[src/rtl/op_pipe_alu.sv]
// rtl/op_pipe_alu.sv - pipelined shift/compare/select operator unit with accumulator
module op_pipe_alu #(
    parameter int WIDTH  = 32,
    parameter int STAGES = 2
) (
    input  logic             clk,
    input  logic             rst_n,
    input  logic             in_valid,
    output logic             in_ready,
    input  logic [3:0]       in_op,
    input  logic [WIDTH-1:0] in_a,
    input  logic [WIDTH-1:0] in_b,
    input  logic [WIDTH-1:0] in_mask,
    input  logic             in_sel,
    output logic             out_valid,
    input  logic             out_ready,
    output logic [WIDTH-1:0] out_res,
    output logic             out_flag,
    output logic             out_err,
    output logic [WIDTH-1:0] acc_q
);
    localparam int               SHW     = $clog2(WIDTH);
    localparam logic [WIDTH-1:0] WIDTH_V = WIDTH'(WIDTH);

    localparam logic [3:0] OP_PASS    = 4'd0;
    localparam logic [3:0] OP_SHL     = 4'd1;
    localparam logic [3:0] OP_SHR     = 4'd2;
    localparam logic [3:0] OP_SRA     = 4'd3;
    localparam logic [3:0] OP_EQ      = 4'd4;
    localparam logic [3:0] OP_NE      = 4'd5;
    localparam logic [3:0] OP_WEQ     = 4'd6;
    localparam logic [3:0] OP_WNE     = 4'd7;
    localparam logic [3:0] OP_SEL     = 4'd8;
    localparam logic [3:0] OP_ACC_LD  = 4'd9;
    localparam logic [3:0] OP_ACC_SHL = 4'd10;
    localparam logic [3:0] OP_ACC_SRA = 4'd11;

    // Amounts of WIDTH or more saturate instead of wrapping the SHW-bit field.
    function automatic logic [WIDTH-1:0] shift_op(input logic [WIDTH-1:0] v,
                                                  input logic [WIDTH-1:0] amt,
                                                  input logic             left,
                                                  input logic             arith);
        logic [SHW-1:0] s;
        logic           big;
        s   = amt[SHW-1:0];
        big = (amt >= WIDTH_V);
        if (left)
            shift_op = big ? '0 : (v << s);
        else if (arith)
            shift_op = big ? {WIDTH{v[WIDTH-1]}} : $unsigned($signed(v) >>> s);
        else
            shift_op = big ? '0 : (v >> s);
    endfunction

    logic [STAGES-1:0] v_q;
    logic [STAGES-1:0] adv;
    logic [STAGES-1:0] flag_q;
    logic [STAGES-1:0] err_q;
    logic [WIDTH-1:0]  res_q [STAGES];

    logic [WIDTH-1:0]  c_res;
    logic [WIDTH-1:0]  acc_nx;
    logic [WIDTH-1:0]  acc_d;
    logic              c_flag;
    logic              c_err;
    logic              is_cmp;
    logic              acc_we;
    logic              weq;
    logic              accept;

    assign accept = in_valid & in_ready;

    always_comb begin
        c_res  = '0;
        c_flag = 1'b0;
        c_err  = 1'b0;
        is_cmp = 1'b0;
        acc_we = 1'b0;
        acc_nx = acc_q;
        weq    = (((in_a ^ in_b) & ~in_mask) == '0);
        case (in_op)
            OP_PASS:    c_res = in_a;
            OP_SHL:     c_res = shift_op(in_a, in_b, 1'b1, 1'b0);
            OP_SHR:     c_res = shift_op(in_a, in_b, 1'b0, 1'b0);
            OP_SRA:     c_res = shift_op(in_a, in_b, 1'b0, 1'b1);
            OP_EQ:      begin is_cmp = 1'b1; c_flag = (in_a == in_b); end
            OP_NE:      begin is_cmp = 1'b1; c_flag = (in_a != in_b); end
            OP_WEQ:     begin is_cmp = 1'b1; c_flag = weq;  end
            OP_WNE:     begin is_cmp = 1'b1; c_flag = ~weq; end
            OP_SEL:     c_res = in_sel ? in_a : in_b;
            OP_ACC_LD:  begin acc_we = 1'b1; acc_nx = in_a; end
            OP_ACC_SHL: begin acc_we = 1'b1; acc_nx = shift_op(acc_q, in_b, 1'b1, 1'b0); end
            OP_ACC_SRA: begin acc_we = 1'b1; acc_nx = shift_op(acc_q, in_b, 1'b0, 1'b1); end
            default:    c_err = 1'b1;
        endcase
        if (is_cmp)
            c_res = {{(WIDTH-1){1'b0}}, c_flag};
        if (acc_we)
            c_res = acc_nx;
        acc_d = (accept && acc_we) ? acc_nx : acc_q;
    end

    // A stage may move if any stage at or after it is empty, or the consumer takes a result.
    always_comb begin : advance
        logic hole;
        adv  = '0;
        hole = out_ready;
        for (int k = STAGES - 1; k >= 0; k--) begin
            hole   = hole | ~v_q[k];
            adv[k] = hole;
        end
    end

    assign in_ready = adv[0];

    always_ff @(posedge clk or negedge rst_n) begin
        if (!rst_n) begin
            v_q    <= '0;
            flag_q <= '0;
            err_q  <= '0;
            acc_q  <= '0;
            for (int k = 0; k < STAGES; k++)
                res_q[k] <= '0;
        end else begin
            acc_q <= acc_d;
            if (adv[0]) begin
                v_q[0] <= accept;
                if (accept) begin
                    res_q[0]  <= c_res;
                    flag_q[0] <= c_flag;
                    err_q[0]  <= c_err;
                end
            end
            for (int k = 1; k < STAGES; k++) begin
                if (adv[k]) begin
                    v_q[k] <= v_q[k-1];
                    if (v_q[k-1]) begin
                        res_q[k]  <= res_q[k-1];
                        flag_q[k] <= flag_q[k-1];
                        err_q[k]  <= err_q[k-1];
                    end
                end
            end
        end
    end

    assign out_valid = v_q[STAGES-1];
    assign out_res   = res_q[STAGES-1];
    assign out_flag  = flag_q[STAGES-1];
    assign out_err   = err_q[STAGES-1];
endmodule

[config.mk]
export PLATFORM = asap7
export DESIGN_NAME = op_pipe_alu
export DESIGN_NICKNAME = d
export VERILOG_FILES = /design/src/rtl/op_pipe_alu.sv
export SDC_FILE = /design/constraint.sdc
export NUM_CORES = 1
export LEC_CHECK = 0
export BUFFER_PORTS_ARGS = -buffer_cell BUFx2_ASAP7_75t_R
export CORE_MARGIN = 0.75
export CORE_UTILIZATION = 61
export CORNER = TC
export CTS_CLUSTER_SIZE = 40
export DETAILED_ROUTE_END_ITERATION = 10
export HOLD_SLACK_MARGIN = 15.0
export PLACE_DENSITY = 0.94
export SLEW_MARGIN = 20
export SYNTH_ARGS = -nofsm -noshare
export SYNTH_HDL_FRONTEND = slang
export SYNTH_SLANG_ARGS = --single-unit
export TNS_END_PERCENT = 30
[constraint.sdc]
# times in ps, capacitances in fF
create_clock -name clk -period 571 [get_ports clk]
set_clock_uncertainty 20 [all_clocks]
set_input_delay 114.2 -clock clk [delete_from_list [all_inputs] [get_ports clk]]
set_output_delay 114.2 -clock clk [all_outputs]
set_load 5 [all_outputs]
==> impl_metrics.yaml, run 1 <==
sta:
  tns_ps: 0
  finalSetupViolations: 0
  post-route-period-util_pct: 84.2
  holdWs_ps: 30.6
  timing.fmax_mhz: 2080
  rsz0062_at_grt: "false"
  layout_min_cycle_time_ps: 481
  final-hold-violation-count: 0
  worst_pin_slew_ps: 268
  slew_violations: 0
  setup_slack_ps: 90.1
  relSlewSlack_pct: 16.3
clock_network:
  htreeDepth: 3
  cts_hold_buf: 0
  cts_made_buffers: 9
  worstSkewPairLatency_ps: 73
  clk_pin_slew_ps: 32
  cts_buffer_depth: 2
  cts_resized: 0
  cts_setup_buffers: 0
  cts.sinks: 102
  cts-root-buf: "BUFx4"
  cts_tree: "done"
yosys:
  synth_area_um2: 214
  ys_ff_latch: 102
  syn_area_per_cell_um2: 0.116
  yosysWarnings: 1
  ys_types: 43
  yosysSeqAreaShare_pct: 18.1
  synth_cells: 1839
detailed_routing:
  drt-m2-wl_um: 1660
  wl_per_cell_um: 3.40
  drtAntennaViolNets: 0
  drcViolationCount: 0
  m3_length_um: 3160
  wl_um: 7120
  vias_per_cell: 10.3
  drt_iter0_drc: 1078
  firstDrtPassIters: 8
  vias: 21581
  dr_wl_m4_um: 1630
finish:
  multiInputGateArea_um2: 154
  synthToLayoutAreaGrowth_pct: 5.79
  regArea_um2: 38.7
  postLayoutCellArea_um2: 226
  nNetsFinal: 2058
  drive_above_1_share_pct: 46.4
  n_fill_cell: 1646
  diodes: 0
  final_common_cell: "OA211x2"
  final_cell_mix: "OA211x2 (271), OA21x2 (184), BUFx2 (167)"
worst_setup_path:
  endpoint_kind: "flop"
  cp-start-kind: "input port"
  cp_max_fo: 68
  cp_slowest_cell: "OA211x2"
  cp.required_ps: 607
  critPathMostFrequentCell: "OA211x2"
  critPathTopFamily: "compound AO/OA/AOI/OAI gates"
  worstPathArrival_ps: 517
  worstPathCellList: "BUFx3, INVx3, BUFx10, OA211x2, OR3x1, OA211x2, AO211x2, NAND2x1, AND3x1, OA31x2"
  cpPeakStageDelay_ps: 71
  crit_type: "in2reg"
  crit_buf_inv: 3
die:
  core_um2: 348
  dieArea_um2: 409
  die_w_um: 20.2
  start_util_pct: 61.4
  rows: 69
  die_h_um: 20.2
  ios: 173
job:
  cap_violations: 0
place:
  gp_congestion: 0.790
  io_buffers: 172
  dpl.hpwl_um: 5510
  place_ws_ps: 41.8
  post_dp_cell_area_um2: 224
outcome:
  status: "completed"
global_route:
  grt_max_degree: 110
  groute.usage.overall_pct: 20.0
  grt_pass1_wl_um: 10100
  globalRouteOverflowTotal: 0
  grt_pass1_vias: 17767
power:
  powerDensity_nw_per_um2: 4530
  peakVddDrop_uv: 1670
  p_leak_nw: 168
hold_path:
  holdCritPathClass: "in2reg"
-- state kept, by name, indices dropped and copies added, names as in the netlist --
signal and cells:
flag_q 2, err_q 2, out_res 32, res_q 32, acc_q 32, v_q 2
-- cell type report --
class	count	area share, %
inverters	116	2.29
clock inverters	7	0.529
multi-input cells	1403	68.1
well taps	138	1.78
flip-flops and latches	102	17.1
tie cells	102	1.97
clock buffers	9	0.406
repair buffers	219	7.85
-- synth_stat cells --
library cell	number	area (µm²)
OA31x2	19	4.16
INVx1	116	5.07
OAI21x1	40	4.67
OAI22x1	11	1.60
AO21x1	133	11.6
OA222x2	3	0.525
BUFx3	6	0.525
DFFASRHQNx1	102	38.7
NOR3x1	2	0.321
NOR2x1	35	3.06
OA33x2	8	1.17
AND5x1	5	0.583
NAND2x1	149	13.0
OA21x2	184	18.8
AO222x2	3	0.525
AOI211x1	22	3.85
BUFx6f	1	0.146
OA211x2	271	31.6
AOI22x1	27	3.94
OA221x2	4	0.933
AOI221x1	8	1.63
OR4x1	17	1.74
BUFx2	209	15.2
BUFx4f	1	0.117
AO221x1	38	5.54
AO31x2	2	0.467
OR3x2	1	0.102
OA22x2	22	3.21
OR3x1	128	11.2
XNOR2x2	33	5.29
AO211x2	8	1.87
OR2x2	63	5.51
AO32x1	7	0.816
AND2x2	47	4.11
AND3x1	40	3.50
OR5x2	1	0.131
TIEHIx1	1	0.0437
OR5x1	3	0.350
OR4x2	1	0.117
AOI21x1	38	4.43
NAND3x1	1	0.160
AND4x1	16	1.63
AO22x1	13	1.71
-- path summary, 6_finish.rpt --
check	startpoint	end	slack, ps	cells after the start
worst max-delay path	in_b[0]	res_q[63]	90	10
worst min-delay path	out_ready	v_q[1]	31	2
worst max register to register	acc_q[31]	res_q[62]	139	7
worst min register to register	v_q[0]	v_q[1]	36	1
max in group asynchronous	rst_n	acc_q[13]	381	2
min in group asynchronous	rst_n	err_q[1]	33	1
-- per-layer routing --
metal	global-route usage (%)	share of wire, %
M3	38.0	44
M5	9.52	8.5
M7	0.373	0.22
M2	41.3	23
M4	9.65	23
M6	0	0.72
-- per-stage QoR --
step	power, mW	instances	util (%)
6_report	1.02	2096	64.9
5_1_grt	1.04	2096	64.9
4_1_cts	1.01	2096	64.9
3_5_place_dp	0.889	2080	64.3
3_3_place_gp	0.880	2080	64.3
2_1_floorplan	0.781	1940	-
-- cells by family after synthesis --
| group | count (synthesis) | synth area share [%] |
|---|---|---|
| buffers and inverters | 333 | 9.87 |
| XOR/XNOR | 33 | 2.48 |
| AND/OR/NAND/NOR | 509 | 21.3 |
| AO/OA/AOI/OAI | 861 | 48.2 |
| flip-flops | 102 | 18.1 |
| other | 1 | 0.0205 |
-- report_power, final --
group          total (mW)  switching [mW]  internal, mW
Combinational       0.603           0.330         0.272
Sequential          0.298          0.0551         0.243
Clock               0.124          0.0860        0.0377
Note: power is estimated with default switching activity, not from simulation.
==> inputs of run 2 (changes only) <==
--- a/config.mk
+++ b/config.mk
@@ -5,6 +5,7 @@
 export SDC_FILE = /design/constraint.sdc
 export NUM_CORES = 1
 export LEC_CHECK = 0
+export ABC_AREA = 1
 export BUFFER_PORTS_ARGS = -buffer_cell BUFx2_ASAP7_75t_R
 export CORE_MARGIN = 0.75
 export CORE_UTILIZATION = 61
@@ -12,7 +13,7 @@
 export CTS_CLUSTER_SIZE = 40
 export DETAILED_ROUTE_END_ITERATION = 10
 export HOLD_SLACK_MARGIN = 15.0
-export PLACE_DENSITY = 0.94
+export PLACE_DENSITY = 0.93
 export SLEW_MARGIN = 20
 export SYNTH_ARGS = -nofsm -noshare
 export SYNTH_HDL_FRONTEND = slang
==> constraint.sdc (replaced) <==
# times in ps, capacitances in fF
create_clock -name clk -period 490 [get_ports clk]
set_clock_uncertainty 20 [all_clocks]
set_input_delay 98 -clock clk [delete_from_list [all_inputs] [get_ports clk]]
set_output_delay 98 -clock clk [all_outputs]
set_load 5 [all_outputs]
==> run 2 against run 1 <==
  * Clock power increased by 21%
  * Via count up 6.6%
  * Cell count is 27% higher
  * Core utilization is 0.32 points lower
  * Combinational power increased by 10%
  * Global-route usage is 1.1 points lower
  * Sequential power shrank 6%
  * First-iteration DRC count decreased by 37%
  * Critical path type is now reg2reg
  * Largest power group unchanged
  * Critical path depth down 1
==> impl_metrics.yaml, run 2 <==
worst_setup_path:
  cpPeakStageDelay_ps: 92
  r2r-end: "res_q[53]"
  regToRegSetupSlack_ps: 86
  worstPathArrival_ps: 438
  crit_type: "reg2reg"
  cp-start-kind: "flop"
  rr_startpoint: "acc_q[31]"
  crit_end: "res_q[53]"
  endpoint_kind: "flop"
  cp_slowest_cell: "DFFASRHQNx1"
  critPathMostFrequentCell: "NAND2x1"
  worstPathCellList: "INVx1, NAND2x1, AO21x1, AOI21x1, NOR2x1, AO21x1, NAND2x1, OAI21x1, NAND2x1"
  cp_max_fo: 7
  cp.required_ps: 524
  critical_path.startpoint: "acc_q[31]"
  r2r_cells: 9
global_route:
  grt_pass1_vias: 20058
  globalRouteOverflowTotal: 0
  grt_max_degree: 69
  grt_pass1_wl_um: 11400
  groute.usage.overall_pct: 18.9
yosys:
  yosys_most_used_dff: "DFFASRHQNx1"
  synth_comb_area_leader: "compound AO/OA/AOI/OAI gates"
  synth_compound_area_share_pct: 42.1
  synth_area_um2: 261
  synthArstFlopShare_pct: 100
  yosys.area_share.xor_xnor_pct: 2.65
  synthSimpleGateAreaFrac_pct: 29.7
  synthTopCellsByCount: "AOI21x1 (383), OAI21x1 (326), NAND2x1 (315), NOR2x1 (290), INVx1 (210)"
  synth_cells: 2362
  yosysMostFrequentCell: "AOI21x1"
  synth.area.top_cells: "AOI21x1 (17%), DFFASRHQNx1 (15%), OAI21x1 (15%)"
  ys_ff_latch: 102
  syn_area_per_cell_um2: 0.110
  yosysTopAreaCell: "AOI21x1"
  ys_types: 37
  yosysWarnings: 1
  synth-adder-area-share_pct: 0
  yosysSeqAreaShare_pct: 14.8
  synth.top_cell.area_share_pct: 17.1
power:
  peakVddDrop_uv: 2330
  p_leak_nw: 206
  powerDensity_nw_per_um2: 3990
clock_network:
  cts_buffer_depth: 2
  cts_resized: 0
  htreeDepth: 3
  cts-root-buf: "BUFx4"
  cts_setup_buffers: 0
  clk_pin_slew_ps: 35
  worstSkewPairLatency_ps: 75
  cts.sinks: 102
  cts_made_buffers: 9
  cts_tree: "done"
  cts_hold_buf: 0
die:
  start_util_pct: 61.6
  die_h_um: 22.2
  ios: 173
  rows: 76
  die_w_um: 22.2
  core_um2: 423
  dieArea_um2: 491
finish:
  final_common_cell: "AOI21x1"
  drive_above_1_share_pct: 18.9
  diodes: 0
  synthToLayoutAreaGrowth_pct: 4.97
  final_cell_mix: "AOI21x1 (383), OAI21x1 (326), NAND2x1 (315)"
  n_fill_cell: 2028
  nNetsFinal: 2607
outcome:
  status: "completed"
sta:
  setup_slack_ps: 86.4
  worst_pin_slew_ps: 242
  relSlewSlack_pct: 24.5
  tns_ps: 0
  timing.fmax_mhz: 2480
  rsz0062_at_grt: "false"
  post-route-period-util_pct: 82.4
  final-hold-violation-count: 0
  finalSetupViolations: 0
  layout_min_cycle_time_ps: 404
  slew_violations: 0
detailed_routing:
  drt_iter0_drc: 682
  vias: 23005
  drtAntennaViolNets: 0
  drcViolationCount: 0
  firstDrtPassIters: 5
  vias_per_cell: 8.65
  wl_um: 7760
  wl_per_cell_um: 2.92
hold_path:
  holdCritPathClass: "in2async"
place:
  place_ws_ps: 37.6
  io_buffers: 172
  gp_congestion: 0.740
  dpl.hpwl_um: 6360
job:
  cap_violations: 0
==> run 2: cell types whose count changed after synthesis, sizes merged, moves of 31 or more <==
| cell | before | now |
|---|---|---|
| OR3 | 129 | 16 |
| AND2 | 47 | 78 |
| OA211 | 271 | 1 |
| OAI21 | 40 | 326 |
| INV | 116 | 224 |
| OR2 | 63 | 5 |
| AOI21 | 38 | 383 |
| OA21 | 184 | 67 |
| NAND3 | 1 | 41 |
| AO221 | 38 | 0 |
| NAND2 | 149 | 323 |
| NOR2 | 35 | 298 |
==> run 2: area by class of cell <==
| type | instances | area (µm²) | share of cell area (%) |
|---|---|---|---|
| multi-input cells | 1832 | 194 | 70.9 |
| flip-flops and latches | 102 | 38.7 | 14.1 |
| repair buffers | 231 | 19.3 | 7.07 |
| inverters | 224 | 10.2 | 3.73 |
| tie cells | 102 | 4.46 | 1.63 |
| well taps | 152 | 4.43 | 1.62 |
| clock inverters | 7 | 1.46 | 0.533 |
| clock buffers | 9 | 0.919 | 0.336 |
==> run 2: logic make-up after synthesis <==
kind of cell / count (synthesis)
DFF: 102
and+or+nand+nor: 817
xor gates and xnor gates: 43
buffers and inverters: 427
AOI/OAI and AO/OA: 972
other: 1
==> run 2: metrics by stage <==
step / std cells / power, mW / util, % / hold slack [ps] / instance area, µm²
2_1_floorplan: 2463 / 0.830 / - / 36.7 / 265
3_3_place_gp: 2643 / 0.929 / 64.1 / 38.8 / 271
3_5_place_dp: 2643 / 0.939 / 64.1 / 39.5 / 271
4_1_cts: 2659 / 1.08 / 64.6 / 24.8 / 274
5_1_grt: 2659 / 1.12 / 64.6 / 24.0 / 274
6_report: 2659 / 1.09 / 64.6 / 26.1 / 274
==> run 2: worst min path at each step <==
stage / startpoint / endpoint / depth (start not counted)
2_1_floorplan: err_q[0] / err_q[0] / 1
3_3_place_gp: err_q[0] / err_q[0] / 1
3_5_place_dp: err_q[0] / err_q[0] / 1
4_1_cts: in_valid / v_q[0] / 2
5_1_grt: in_valid / v_q[0] / 2
6_report: rst_n / out_res[4] / 1
==> run 2: critical path: cells and delay by family (launching register included) <==
kind | cells | cell delay [ps]
and+or+nand+nor | 4 | 100
AOI/OAI and AO/OA | 4 | 99
buffers and inverters | 1 | 67
DFF | 1 | 92
==> run 2: metal layers <==
metal	wire [µm]	up-vias	track usage, %	share of wire (%)
M1	-	7988	-	-
M2	2120	11917	40.4	27
M3	3630	2644	36.9	47
M4	1540	432	8.80	20
M5	454	18	6.46	5.8
M6	21	6	0.412	0.27
M7	7	-	0.173	0.090
==> run 2: power by group <==
part / internal [mW] / switching, mW
Sequential: 0.249 / 0.0301
Combinational: 0.221 / 0.443
Clock: 0.0457 / 0.104
==> inputs of run 3 (changes only) <==
==> constraint.sdc (replaced) <==
# times in ps, capacitances in fF
create_clock -name clk -period 380 [get_ports clk]
set_clock_uncertainty 20 [all_clocks]
set_input_delay 76 -clock clk [delete_from_list [all_inputs] [get_ports clk]]
set_output_delay 76 -clock clk [all_outputs]
set_load 5 [all_outputs]
==> run 3 against run 2 <==
  * Routed wire length increased by 14%
  * First-iteration DRC count decreased by 6.9%
  * Flip-flop and latch count unchanged
  * Largest power group unchanged
  * Maximum frequency increased by 10%
  * Non-clock buffer count increased by 189
  * Count of clock-buffer cells in the layout unchanged
  * Worst setup slack got worse by 73 ps
  * Highest routed layer unchanged
  * Worst hold slack got worse by 11 ps
  * Die area unchanged
==> impl_metrics.yaml, run 3 (synthesis results as in run 2) <==
sta:
  slew_violations: 0
  tns_ps: 0
  holdWs_ps: 15.2
  rsz0062_at_grt: "false"
  finalSetupViolations: 0
  final-hold-violation-count: 0
  worst_pin_slew_ps: 164
  relSlewSlack_pct: 48.7
  post-route-period-util_pct: 96.4
  layout_min_cycle_time_ps: 366
  timing.fmax_mhz: 2730
worst_setup_path:
  endpoint_kind: "flop"
  cp_slowest_cell: "DFFASRHQNx1"
  worstPathCellList: "INVx1, NAND2x1, AOI21x1, OAI21x1, AOI21x1, NOR2x1, NOR2x1, NOR2x1, NAND2x1, OAI21x1, NAND2x1"
  cpPeakStageDelay_ps: 79
  worstPathArrival_ps: 400
  regToRegSetupSlack_ps: 14
  cp_max_fo: 4
  cp.required_ps: 413
  crit_type: "reg2reg"
  cp-start-kind: "flop"
clock_network:
  cts_buffer_depth: 2
  worstSkewPairLatency_ps: 75
  cts_hold_buf: 7
  cts_setup_buffers: 0
  cts_made_buffers: 9
  clk_pin_slew_ps: 44
  cts.sinks: 102
  htreeDepth: 3
  cts-root-buf: "BUFx4"
  cts_tree: "done"
  cts_resized: 0
finish:
  final_common_cell: "AOI21x1"
  n_fill_cell: 1692
  nNetsFinal: 2796
  postLayoutCellArea_um2: 293
  synthToLayoutAreaGrowth_pct: 12.5
  final_cell_mix: "AOI21x1 (383), OAI21x1 (326), NAND2x1 (315)"
  diodes: 0
  drive_above_1_share_pct: 24.6
  regArea_um2: 38.7
  multiInputGateArea_um2: 194
die:
  rows: 76
  dieArea_um2: 491
  die_h_um: 22.2
  core_um2: 423
  ios: 173
  die_w_um: 22.2
  start_util_pct: 61.6
place:
  dpl.hpwl_um: 7040
  io_buffers: 172
  gp_congestion: 0.751
  post_dp_cell_area_um2: 290
global_route:
  grt_pass1_vias: 22221
  globalRouteOverflowTotal: 0
  groute.usage.overall_pct: 21.4
  grt_pass1_wl_um: 12800
  grt_max_degree: 69
detailed_routing:
  vias_per_cell: 8.68
  wl_per_cell_um: 3.09
  vias: 24726
  firstDrtPassIters: 5
  wl_um: 8810
  drcViolationCount: 0
  drtAntennaViolNets: 0
  drt_iter0_drc: 635
power:
  p_leak_nw: 238
  powerDensity_nw_per_um2: 5130
  peakVddDrop_uv: 3440
outcome:
  status: "completed"
hold_path:
  holdCritPathClass: "in2async"
job:
  cap_violations: 0
-- run 3: area by class of cell --
type	count	share of cell area, %
clock inverters	7	0.746
flip-flops and latches	102	13.2
repair buffers	420	13.0
clock buffers	9	0.313
well taps	152	1.51
multi-input cells	1832	66.2
tie cells	102	1.52
inverters	224	3.48
-- run 3: routing by layer --
metal | global-route usage (%) | wire (µm)
M7 | 0.139 | 6
M3 | 41.7 | 4040
M2 | 42.6 | 2150
M6 | 0.464 | 53
M5 | 9.64 | 709
M4 | 11.1 | 1850
-- run 3: worst paths after layout --
kind,startpoint,end,cells past startpoint
hold / removal,rst_n,out_res[17],4
hold reg to reg,err_q[0],err_q[0],1
max in group asynchronous,rst_n,res_q[57],5
setup reg to reg,acc_q[12],res_q[53],11
setup / recovery,acc_q[12],res_q[53],11
min in group clk,out_ready,v_q[1],4
-- run 3: worst max-delay path, delay by kind of cell (launching register included) --
family,cells,cell delay [ps]
buffers and inverters,1,40
flip-flops,1,79
AO/OA/AOI/OAI,4,79
AND/OR/NAND/NOR,6,123
-- run 3: stage by stage --
step	power, mW	utilization [%]	worst slack [ps]	cells
final	1.50	69.3	13.6	2848
after global routing	1.53	69.3	13.7	2848
after CTS	1.48	69.3	27.6	2848
after detailed placement	1.28	68.4	-25.7	2825
after global placement	1.26	68.4	-18.0	2825
after floorplan	1.07	-	26.3	2463
-- run 3: power breakdown --
part / internal (mW) / switching [mW] / total [mW]
Sequential: 0.320 / 0.0389 / 0.359
Clock: 0.0629 / 0.149 / 0.212
Combinational: 0.332 / 0.601 / 0.934
